### src/rtl/lift_request_ctrl.sv
// Lift request controller: latches floor-button presses, reports the travel
// bounds (highest/lowest pending floor) to the lift state block, and holds the
// lift at a requested floor for a fixed door dwell before clearing that request.
module lift_request_ctrl #(
    parameter int NUM_FLOORS  = 8,
    parameter int FLOOR_W     = 3,
    parameter int DOOR_CYCLES = 4
) (
    input  logic                  clk,
    input  logic                  reset,
    input  logic [NUM_FLOORS-1:0] btn_req,
    input  logic [FLOOR_W-1:0]    current_floor,
    output logic [NUM_FLOORS-1:0] requests,
    output logic [FLOOR_W-1:0]    max_request,
    output logic [FLOOR_W-1:0]    min_request,
    output logic                  door_open,
    output logic                  served_valid,
    output logic [FLOOR_W-1:0]    served_floor
);

    localparam logic [0:0] RUN  = 1'b0;
    localparam logic [0:0] DOOR = 1'b1;

    logic [0:0]            state;
    logic [7:0]            dwell_cnt;
    logic                  here_req;
    logic                  last_door;
    logic                  hold;
    logic [NUM_FLOORS-1:0] clear_mask;
    logic [FLOOR_W-1:0]    hi_idx;
    logic [FLOOR_W-1:0]    lo_idx;

    assign here_req   = requests[current_floor];
    assign last_door  = (state == DOOR) && (dwell_cnt == 8'd0);
    assign hold       = (state == DOOR) || ((state == RUN) && here_req);
    // Only the floor being served is cleared, and only as the door closes.
    assign clear_mask = last_door ? (NUM_FLOORS'(1) << current_floor) : '0;

    // Highest and lowest set bit of the pending-request vector.
    always_comb begin
        hi_idx = '0;
        lo_idx = '0;
        for (int i = 0; i < NUM_FLOORS; i++)
            if (requests[i]) hi_idx = FLOOR_W'(i);
        for (int i = NUM_FLOORS - 1; i >= 0; i--)
            if (requests[i]) lo_idx = FLOOR_W'(i);
    end

    // Pin both bounds to the current floor while stopped or idle so the lift
    // does not move away on the same edge it arrives at a requested floor.
    always_comb begin
        if (hold || (requests == '0)) begin
            max_request = current_floor;
            min_request = current_floor;
        end else begin
            max_request = hi_idx;
            min_request = lo_idx;
        end
    end

    // Pending requests: new presses OR in, the served floor drops out (clear wins).
    always_ff @(posedge clk or posedge reset) begin
        if (reset) requests <= '0;
        else       requests <= (requests | btn_req) & ~clear_mask;
    end

    // RUN/DOOR dwell machine with one-cycle served pulse on door close.
    always_ff @(posedge clk or posedge reset) begin
        if (reset) begin
            state        <= RUN;
            dwell_cnt    <= 8'd0;
            door_open    <= 1'b0;
            served_valid <= 1'b0;
            served_floor <= '0;
        end else begin
            served_valid <= 1'b0;
            case (state)
                RUN: begin
                    if (here_req) begin
                        state     <= DOOR;
                        dwell_cnt <= 8'(DOOR_CYCLES - 1);
                        door_open <= 1'b1;
                    end else begin
                        door_open <= 1'b0;
                    end
                end
                default: begin
                    if (dwell_cnt != 8'd0) begin
                        dwell_cnt <= dwell_cnt - 8'd1;
                        door_open <= 1'b1;
                    end else begin
                        state        <= RUN;
                        door_open    <= 1'b0;
                        served_valid <= 1'b1;
                        served_floor <= current_floor;
                    end
                end
            endcase
        end
    end

endmodule

### config.mk
export PLATFORM = asap7
export DESIGN_NAME = lift_request_ctrl
export DESIGN_NICKNAME = d
export VERILOG_FILES = /design/src/rtl/lift_request_ctrl.sv
export SDC_FILE = /design/constraint.sdc
export NUM_CORES = 1
export LEC_CHECK = 0
export ABC_AREA = 1
export BUFFER_PORTS_ARGS = -buffer_cell BUFx3_ASAP7_75t_R
export CORE_MARGIN = 1
export CORE_UTILIZATION = 40
export CORNER = BC
export DETAILED_ROUTE_END_ITERATION = 8
export GPL_TIMING_DRIVEN = 0
export PLACE_DENSITY = 0.58
export SETUP_SLACK_MARGIN = 30.0
export SYNTH_ARGS = -nofsm -noshare
export SYNTH_HDL_FRONTEND = slang
export SYNTH_SLANG_ARGS = --single-unit
### constraint.sdc
# times in ps, capacitances in fF
create_clock -name clk -period 330 [get_ports clk]
set_input_delay 16.5 -clock clk [delete_from_list [all_inputs] [get_ports clk]]
set_output_delay 16.5 -clock clk [all_outputs]
set_load 5 [all_outputs]
==> results of run 1 <==
[routing by layer]
metal	track usage (%)	wire, um	vias to the layer above
M7	0	0	-
M6	0	0	0
M5	1.50	13	0
M4	1.69	30	23
M3	13.1	228	63
M2	13.3	175	915
M1	-	-	687
[worst max path at each step]
stage,from,end,slack [ps]
after floorplan,requests[2],max_request[0],142
after global placement,requests[2],max_request[1],126
after detailed placement,requests[5],min_request[2],125
after CTS,requests[5],min_request[2],79
after global routing,requests[5],min_request[1],71
final,requests[5],min_request[2],80
[tightest hold or removal path: stages]
cell     delay (ps)
BUFx3            12
INVx2            15
OAI21x1           8
[sequential cells by signal (all words and copies together), names as in the netlist]
name and count:
state 1, served_floor 3, dwell_cnt 8, requests 8
served_valid 1
[cell families after synthesis]
group / synth area share, %
other: 0.185
DFF: 33.6
buffers and inverters: 11.3
and+or+nand+nor: 32.8
AOI/OAI and AO/OA: 22.1
[layout make-up]
class | count | area [um2]
Buffer | 9 | 1.06
Clock buffer | 3 | 0.219
Sequential cell | 21 | 7.96
Timing Repair Buffer | 44 | 3.63
Inverter | 33 | 1.62
Clock inverter | 1 | 0.0875
Tap cell | 56 | 1.63
Fill cell | 340 | 27.8
Multi-Input combinational cell | 118 | 13.0
Tie cell | 21 | 0.919
[through the flow]
stage               cell area, um2  hold WS, ps  instances
floorplan                     24.6         18.0        202
global placement              28.8         29.8        287
detailed placement            28.8         30.1        287
CTS                           30.2        0.685        306
global route                  30.2        0.632        306
finish                        30.2         1.43        306
[report_power, final]
group	internal, mW	total [mW]	switching [mW]
clock	0.0145	0.0479	0.0334
sequential	0.129	0.152	0.0225
combinational	0.137	0.337	0.200
total	0.281	0.536	0.255
[cell usage in the layout (no fill, tap or decap)]
cell type	n
NAND2x2	7
INVx8	1
NAND2x1	18
INVx2	1
OA21x2	7
AOI21x1	10
AOI22x1	4
INVx1	29
OR4x1	2
TIEHIx1	21
AND2x2	7
NAND3x1	8
INVx3	2
OAI21x1	19
AND3x1	4
OA22x2	2
NOR2x1	20
NOR3x1	1
BUFx2	23
AND4x1	1
DFFASRHQNx1	21
INVx4	1
BUFx12f	2
NOR2x2	5
BUFx3	31
AO21x1	3
==> impl_metrics.csv, run 1 <==
group,metric,value,unit
timing,fmax,4010,MHz
worst_hold_path,min_from,"current_floor[2]",
timing,fin_crit,250,ps
placed_design,dp.final_hpwl,347,um
setup_path,crit_family,"buffers and inverters",
power,vdd.ir_drop.worst,2830,uV
power,power_density,17800,nW/um2
synthesis,ys_seq_area_share,33.6,%
status,run_status,"completed",
setup_path,rrSetupSlack,127,ps
routing,drtIter0Drc,29,
timing,worstMarginPinSlew,132,ps
setup_path,required,314,ps
grt,grt_max_degree,22,
routing,via_per_inst,5.52,
layout,drive_gt1_share,35.6,%
setup_path,r2r-end,"requests[4]",
synthesis,synth.distinct_cells,25,
synthesis,yosys.area.top_type,"DFFASRHQNx1",
floorplanning,die_w,9.70,um
routing,wl,448,um
grt,grt_first_pass_wirelength,766,um
setup_path,slowest_stage,"DFFASRHQNx1",
synthesis,yosysWarnings,1,
routing,num_vias,1688,
clock_network,numCtsBuffers,3,
worst_hold_path,min_to,"served_floor[2]",
clock_network,clockBufferDepth,2,
synthesis,post-synth-top-count-cell,"INVx1",
placed_design,portBuffers,29,
timing,skew,3.92,ps
floorplanning,rows,28,
timing,final-hold-violation-count,0,
floorplanning,core_area,58.0,um2
grt,grtUsageTotal,6.14,%
layout,final_core_util,52.0,%
routing,first_pass_iters,2,
setup_path,arrival,233,ps
timing,setup_ws,80.4,ps
setup_path,end_kind,"primary output",
power,p_leak,17.7,nW
routing,wl_per_cell,1.46,um
setup_path,crit_chain,"BUFx2 -> NOR2x2 -> OAI21x1 -> AOI21x1 -> NOR3x1 -> BUFx3 -> NAND2x1 -> OAI21x1 -> BUFx3",
routing,final_antenna_net_count,0,
timing,max_slew_margin,58.8,%
synthesis,synth_top_area_share,33.6,%
grt,grt_pass1_vias,1689,
synthesis,synthFlopType,"DFFASRHQNx1",
clock_network,postCtsSetupBuffers,0,
floorplanning,ios,32,
placed_design,dp_slack,125,ps
grt,grt.overflow.total,0,
setup_path,timing.rr.start,"dwell_cnt[0]",
placed_design,gp_congestion,0.524,
synthesis,ys_async_sr_fraction,100,%
synthesis,synthCells,182,
setup_path,rr_worst_depth,7,
run,drv_cap,0,
clock_network,clk_pin_slew_worst_paths,31,ps
setup_path,cp-start-kind,"register",
clock_network,insertion_delay,37,ps
timing,finalSetupTns,0,ps
clock_network,ctsResizeCount,0,
timing,post-route-period-util,75.6,%
timing,setup_viol,0,
synthesis,yosys-top-cells-area,"DFFASRHQNx1 (34%), OAI21x1 (9.3%), NOR2x1 (7.4%)",
setup_path,cp.depth,9,
clock_network,clock-sinks,21,
synthesis,mappedNetlistArea,23.7,um2
layout,syn2layout_area_growth,27.2,%
clock_network,clk_root_buffer_cell,"BUFx2",
timing,slew_viol_final,0,
power,total_power,536,uW
floorplanning,die_h,9.70,um
floorplanning,dieArea,94.1,um2
synthesis,yosys-top-cells-count,"INVx1 (29), DFFASRHQNx1 (21), NOR2x1 (20)",
setup_path,crit_buf_inv,3,
clock_network,cts_hold_buf,15,
synthesis,avgSynthCellArea,0.130,um2
setup_path,critPathMaxFanout,10,
synthesis,ys_ff_latch,21,
clock_network,cts_tree,"built",
clock_network,h-tree-depth,1,
layout,fin_nets,264,
worst_hold_path,hold_class,"primary input to register",
setup_path,max_stage_delay,43,ps
routing,drc_errors,0,
floorplanning,start_util,40.9,%
setup_path,worst-setup-path-type,"register to primary output",
layout,antennaDiodeCount,0,
timing,rsz0062_at_grt,"no",
worst_hold_path,holdPathStages,3,
No activity file was read; power rests on OpenSTA's default activity.
==> inputs of run 2 (changes only) <==
Settings changed: ABC_AREA 1 to 0, PLACE_DENSITY 0.58 to 0.59.
Clock period 330 ps to 250 ps, I/O delays scaled along.
==> run 2 against run 1 <==
  * Combinational power shrank 2%
  * Sequential cell count unchanged
  * First-iteration DRC count down 17%
  * Clock power grew 76%
  * Global-route usage rose by 0.63 points
  * Largest power group unchanged
==> impl_metrics.csv, run 2 <==
group,metric,value,unit
synthesis,ys_ff_latch,21,
setup_path,end_kind,"primary output",
routing,num_vias,1610,
clock_network,insertion_delay,36,ps
synthesis,synth_top_area_share,39.7,%
setup_path,arrival,223,ps
layout,multiInputGateArea,10.2,um2
setup_path,worst-setup-path-type,"register to primary output",
layout,syn2layout_area_growth,38.0,%
routing,final_antenna_net_count,0,
setup_path,critPathMaxFanout,4,
clock_network,clk_root_buffer_cell,"BUFx2",
layout,reg_top3,"dwell_cnt (8), requests (8), served_floor (3)",
timing,max_slew_margin,57.6,%
routing,wl_per_cell,1.54,um
synthesis,synthFlopType,"DFFASRHQNx1",
placed_design,post-place-cells,248,
timing,finalSetupTns,0,ps
grt,grt_first_pass_wirelength,685,um
layout,final_cells,278,
timing,fin_crit,236,ps
timing,fmax,4240,MHz
clock_network,clock-sinks,21,
grt,grt.overflow.total,0,
synthesis,synth.distinct_cells,32,
clock_network,cts_tree,"built",
clock_network,h-tree-depth,1,
synthesis,yosys-top-cells-count,"INVx1 (27), DFFASRHQNx1 (21), AO21x1 (19)",
synthesis,avgSynthCellArea,0.134,um2
routing,via_per_inst,5.79,
layout,fin_nets,242,
layout,antennaDiodeCount,0,
layout,finish.instance_area,27.6,um2
timing,skew,3.53,ps
synthesis,ys_async_sr_fraction,100,%
synthesis,synthCells,149,
run,drv_cap,0,
layout,nFillCells,283,
clock_network,clk_pin_slew_worst_paths,28,ps
power,p_leak,16.4,nW
synthesis,post-synth-top-count-cell,"INVx1",
power,power_density,22900,nW/um2
synthesis,ys_seq_area_share,39.7,%
floorplanning,start_util,42.3,%
setup_path,r2r-end,"requests[4]",
timing,slew_viol_final,0,
status,run_status,"completed",
floorplanning,rows,25,
timing,worstMarginPinSlew,136,ps
grt,grtUsageTotal,6.77,%
floorplanning,ios,32,
setup_path,rr_worst_depth,6,
worst_hold_path,hold_class,"primary input to async pin",
placed_design,portBuffers,29,
layout,drive_gt1_share,45.2,%
synthesis,mappedNetlistArea,20.0,um2
power,vdd.ir_drop.worst,3560,uV
placed_design,gp_congestion,0.525,
grt,grt_pass1_vias,1526,
routing,drtIter0Drc,24,
routing,first_pass_iters,3,
layout,final_cell_mix,"BUFx3 (41), INVx1 (26), DFFASRHQNx1 (21), TIEHIx1 (21)",
floorplanning,dieArea,82.4,um2
floorplanning,core_area,47.4,um2
setup_path,timing.rr.start,"dwell_cnt[2]",
timing,setup_viol,0,
setup_path,cp-start-kind,"register",
routing,drc_errors,0,
placed_design,dp.final_hpwl,318,um
timing,rsz0062_at_grt,"yes",
grt,grt_max_degree,22,
synthesis,yosys.area.top_type,"DFFASRHQNx1",
setup_path,rrSetupSlack,39,ps
synthesis,yosysWarnings,1,
placed_design,dpl_cell_area,24.9,um2
clock_network,clockBufferDepth,2,
routing,wl,428,um
layout,layout_commonest_cell,"BUFx3",
synthesis,yosys-top-cells-area,"DFFASRHQNx1 (40%), AO21x1 (8.3%), OA21x2 (6.1%)",
setup_path,required,238,ps
clock_network,numCtsBuffers,3,
layout,seq_area,7.96,um2
floorplanning,die_w,9.08,um
floorplanning,die_h,9.08,um
timing,final-hold-violation-count,0,
timing,post-route-period-util,94.2,%
## run 2: repair_timing
| action | in CTS | in global routing |
|---|---|---|
| resized for setup | 3 | 2 |
| setup endpoints to repair | 6 | 6 |
| pin swaps | 4 | 3 |
| setup buffers | 8 | 4 |
| hold buffers | 14 | 0 |
| endpoints found under the hold margin | 8 | 0 |
## run 2: cell families (layout without fill, tap and decap cells)
kind of cell / count (synthesis) / count (layout) / synth area share, %
AO/OA/AOI/OAI: 52 / 52 / 28.0
AND/OR/NAND/NOR: 38 / 38 / 20.4
buffers and inverters: 35 / 94 / 10.0
flip-flops: 21 / 21 / 39.7
XOR/XNOR: 2 / 2 / 1.60
other: 1 / 21 / 0.218
## run 2: final cells by class
class                   count  area share [%]
plain buffers               6            2.58
multi-input cells          92            36.8
tie cells                  21            3.32
flip-flops and latches     21            28.8
clock buffers               4            1.64
well taps                  50            5.27
inverters                  29            4.75
repair buffers             55            16.9
## run 2: worst max path at each step
stage	from	endpoint	depth (start not counted)
finish	requests[5]	min_request[2]	7
global route	requests[2]	min_request[2]	8
CTS	requests[2]	min_request[2]	8
detailed placement	requests[2]	min_request[2]	8
global placement	requests[0]	min_request[2]	7
floorplan	requests[0]	min_request[2]	6
## run 2: per-layer routing
layer	wire length (um)	vias up	track usage, %
M5	16	0	2.65
M1	-	637	-
M6	0	0	0
M2	157	870	14.2
M3	207	84	13.6
M4	46	19	2.53
M7	0	-	0
## run 2: per-stage QoR
step	power [mW]	setup slack [ps]	util [%]	hold WS, ps
after floorplan	0.478	41.2	-	13.4
after CTS	0.631	13.9	57.3	3.76
after global placement	0.533	36.8	52.6	25.8
final	0.633	14.4	58.3	1.63
after global routing	0.652	9.32	58.3	3.25
after detailed placement	0.536	36.3	52.6	25.7
## run 2: worst max-delay path, stage by stage, from the launching register on
cell,delay (ps)
DFFASRHQNx1,53
INVx2,8
OA211x2,22
AO21x2,26
OR3x1,26
BUFx6f,15
OA211x2,22
BUFx6f,15
## run 2: power breakdown
part           total, mW  internal, mW  switching (mW)
Sequential         0.218         0.175          0.0431
Combinational      0.330         0.167           0.163
Clock             0.0845        0.0435          0.0411
Total              0.633         0.385           0.247
==> inputs of run 3 (changes only) <==
Settings changed: BUFFER_PORTS_ARGS -buffer_cell BUFx3_ASAP7_75t_R to unset, CORE_ASPECT_RATIO set to 0.8, DONT_BUFFER_PORTS set to 1, PLACE_DENSITY 0.59 to 0.53.
==> run 3 against run 2 <==
  * Register-to-register slack about the same
  * Non-clock buffer count decreased by 27
  * Global-route usage decreased by 0.19 points
  * First-iteration DRC count increased by 29%
  * Total power decreased by 5.7%
  * Clock power decreased by 0.9%
  * Sequential cell count unchanged
  * Maximum frequency increased by 1.4%
  * Core utilization decreased by 7.1 points
  * Routed wire length increased by 0.70%
  * Combinational power decreased by 11%
  * Critical path type unchanged
  * Critical endpoint unchanged
  * Highest routed layer unchanged
==> impl_metrics.csv, run 3 (synthesized netlist as in run 2, its figures left out) <==
group,metric,value,unit
power,p_leak,13.7,nW
routing,drtIter0Drc,31,
routing,drt-m2-wl,176,um
power,vdd.ir_drop.worst,7370,uV
setup_path,cp.depth,6,
clock_network,clockBufferDepth,2,
setup_path,crit_buf_inv,2,
setup_path,crit_family,"compound AO/OA/AOI/OAI gates",
layout,nFillCells,260,
setup_path,worst-setup-path-type,"register to primary output",
grt,grt_max_degree,22,
setup_path,timing.rr.start,"dwell_cnt[2]",
clock_network,clk_pin_slew_worst_paths,27,ps
routing,dr_wl_m3,198,um
setup_path,arrival,220,ps
floorplanning,rows,23,
layout,syn2layout_area_growth,25.3,%
timing,worstMarginPinSlew,136,ps
layout,finish.instance_area,25.1,um2
routing,num_vias,1563,
worst_hold_path,min_to,"requests[1]",
routing,drc_errors,0,
routing,via_per_inst,6.33,
clock_network,cts_tree,"built",
layout,final_cells,247,
clock_network,h-tree-depth,1,
timing,slew_viol_final,0,
grt,grt.overflow.total,0,
worst_hold_path,hold_class,"primary input to register",
placed_design,dpl_cell_area,22.2,um2
timing,fin_crit,232,ps
grt,grt_first_pass_wirelength,695,um
layout,drive_gt1_share,41.3,%
power,power_density,23800,nW/um2
placed_design,portBuffers,0,
layout,layout_commonest_cell,"BUFx2",
timing,max_slew_margin,57.5,%
floorplanning,die_w,9.91,um
clock_network,clk_root_buffer_cell,"BUFx2",
timing,fmax,4300,MHz
floorplanning,core_area,49.0,um2
placed_design,post-place-cells,215,
routing,first_pass_iters,2,
layout,reg_top3,"dwell_cnt (8), requests (8), served_floor (3)",
setup_path,crit_chain,"INVx2 -> OA211x2 -> AO21x2 -> OR3x1 -> BUFx6f -> OA211x2",
floorplanning,ios,32,
setup_path,rrSetupSlack,39,ps
setup_path,slowest_stage,"DFFASRHQNx1",
routing,wl_m4,39,um
layout,fin_nets,215,
timing,post-route-period-util,93.0,%
grt,grtUsageTotal,6.58,%
setup_path,max_stage_delay,52,ps
timing,final-hold-violation-count,0,
run,drv_cap,0,
timing,skew,3.17,ps
timing,rsz0062_at_grt,"yes",
grt,grt_pass1_vias,1456,
setup_path,cp-start-kind,"register",
floorplanning,start_util,40.9,%
setup_path,path_common_cell,"OA211x2",
routing,final_antenna_net_count,0,
timing,setup_ws,17.6,ps
clock_network,numCtsBuffers,3,
timing,finalSetupTns,0,ps
status,run_status,"completed",
setup_path,critPathMaxFanout,4,
clock_network,insertion_delay,35,ps
clock_network,clock-sinks,21,
setup_path,required,238,ps
routing,wl,431,um
routing,wl_per_cell,1.74,um
worst_hold_path,min_from,"btn_req[1]",
placed_design,dp_slack,28.0,ps
setup_path,rr_worst_depth,6,
placed_design,gp_congestion,0.529,
layout,antennaDiodeCount,0,
floorplanning,die_h,8.33,um
worst_hold_path,holdPathStages,3,
setup_path,r2r-end,"requests[7]",
floorplanning,dieArea,82.6,um2
setup_path,end_kind,"primary output",
placed_design,dp.final_hpwl,320,um
layout,final_cell_mix,"BUFx2 (26), INVx1 (23), DFFASRHQNx1 (21), TIEHIx1 (21), AO21x1 (14)",
timing,setup_viol,0,
## run 3: layout make-up
class,count,area (um2),area share [%]
Timing Repair Buffer,28,2.13,8.48
Buffer,6,0.714,2.85
Tie cell,21,0.919,3.66
Multi-Input combinational cell,92,10.2,40.7
Tap cell,46,1.34,5.35
Inverter,29,1.36,5.40
Clock buffer,4,0.452,1.80
Sequential cell,21,7.96,31.7
## run 3: timing repair
action | CTS | global route
pin swaps | 7 | 1
endpoints found under the hold margin | 29 | 0
setup endpoints to repair | 6 | 6
hold buffers | 22 | 0
resized for setup | 6 | 4
setup buffers | 6 | 0
## run 3: report_power, final
group          total, mW  internal, mW  switching (mW)  leakage (nW)
clock network     0.0837        0.0435          0.0402         0.359
registers          0.219         0.175          0.0441          2.53
logic              0.294         0.138           0.156          10.8
## run 3: through the flow
stage               total power, mW  hold WS, ps  utilization (%)
floorplan                     0.478         13.4                -
global placement              0.498         13.8             45.4
detailed placement            0.502         14.3             45.4
CTS                           0.600        0.751             51.1
global route                  0.617        0.358             51.3
finish                        0.597         1.15             51.3
## run 3: worst max path at each step
stage	to	startpoint	slack (ps)
2_1_floorplan	min_request[2]	requests[0]	41
3_3_place_gp	min_request[2]	requests[0]	28
3_5_place_dp	min_request[2]	requests[0]	28
4_1_cts	min_request[2]	requests[5]	16
5_1_grt	min_request[2]	requests[5]	11
6_report	min_request[2]	requests[5]	18
## run 3: layer usage
metal | up-vias | GRT usage (%) | part of all wire [%]
M7 | - | 0 | 0
M6 | 0 | 0 | 0
M5 | 0 | 1.96 | 3.9
M4 | 16 | 1.96 | 9.0
M3 | 83 | 12.6 | 46
M2 | 880 | 15.6 | 41
M1 | 584 | - | -
## run 3: worst reg2reg max path, stage delays in order, from the launching register on
cell and delay, ps:
DFFASRHQNx1 59, AND5x2 39, NAND3x2 31, INVx2 18
AND2x2 22, AO32x1 24, INVx1 7
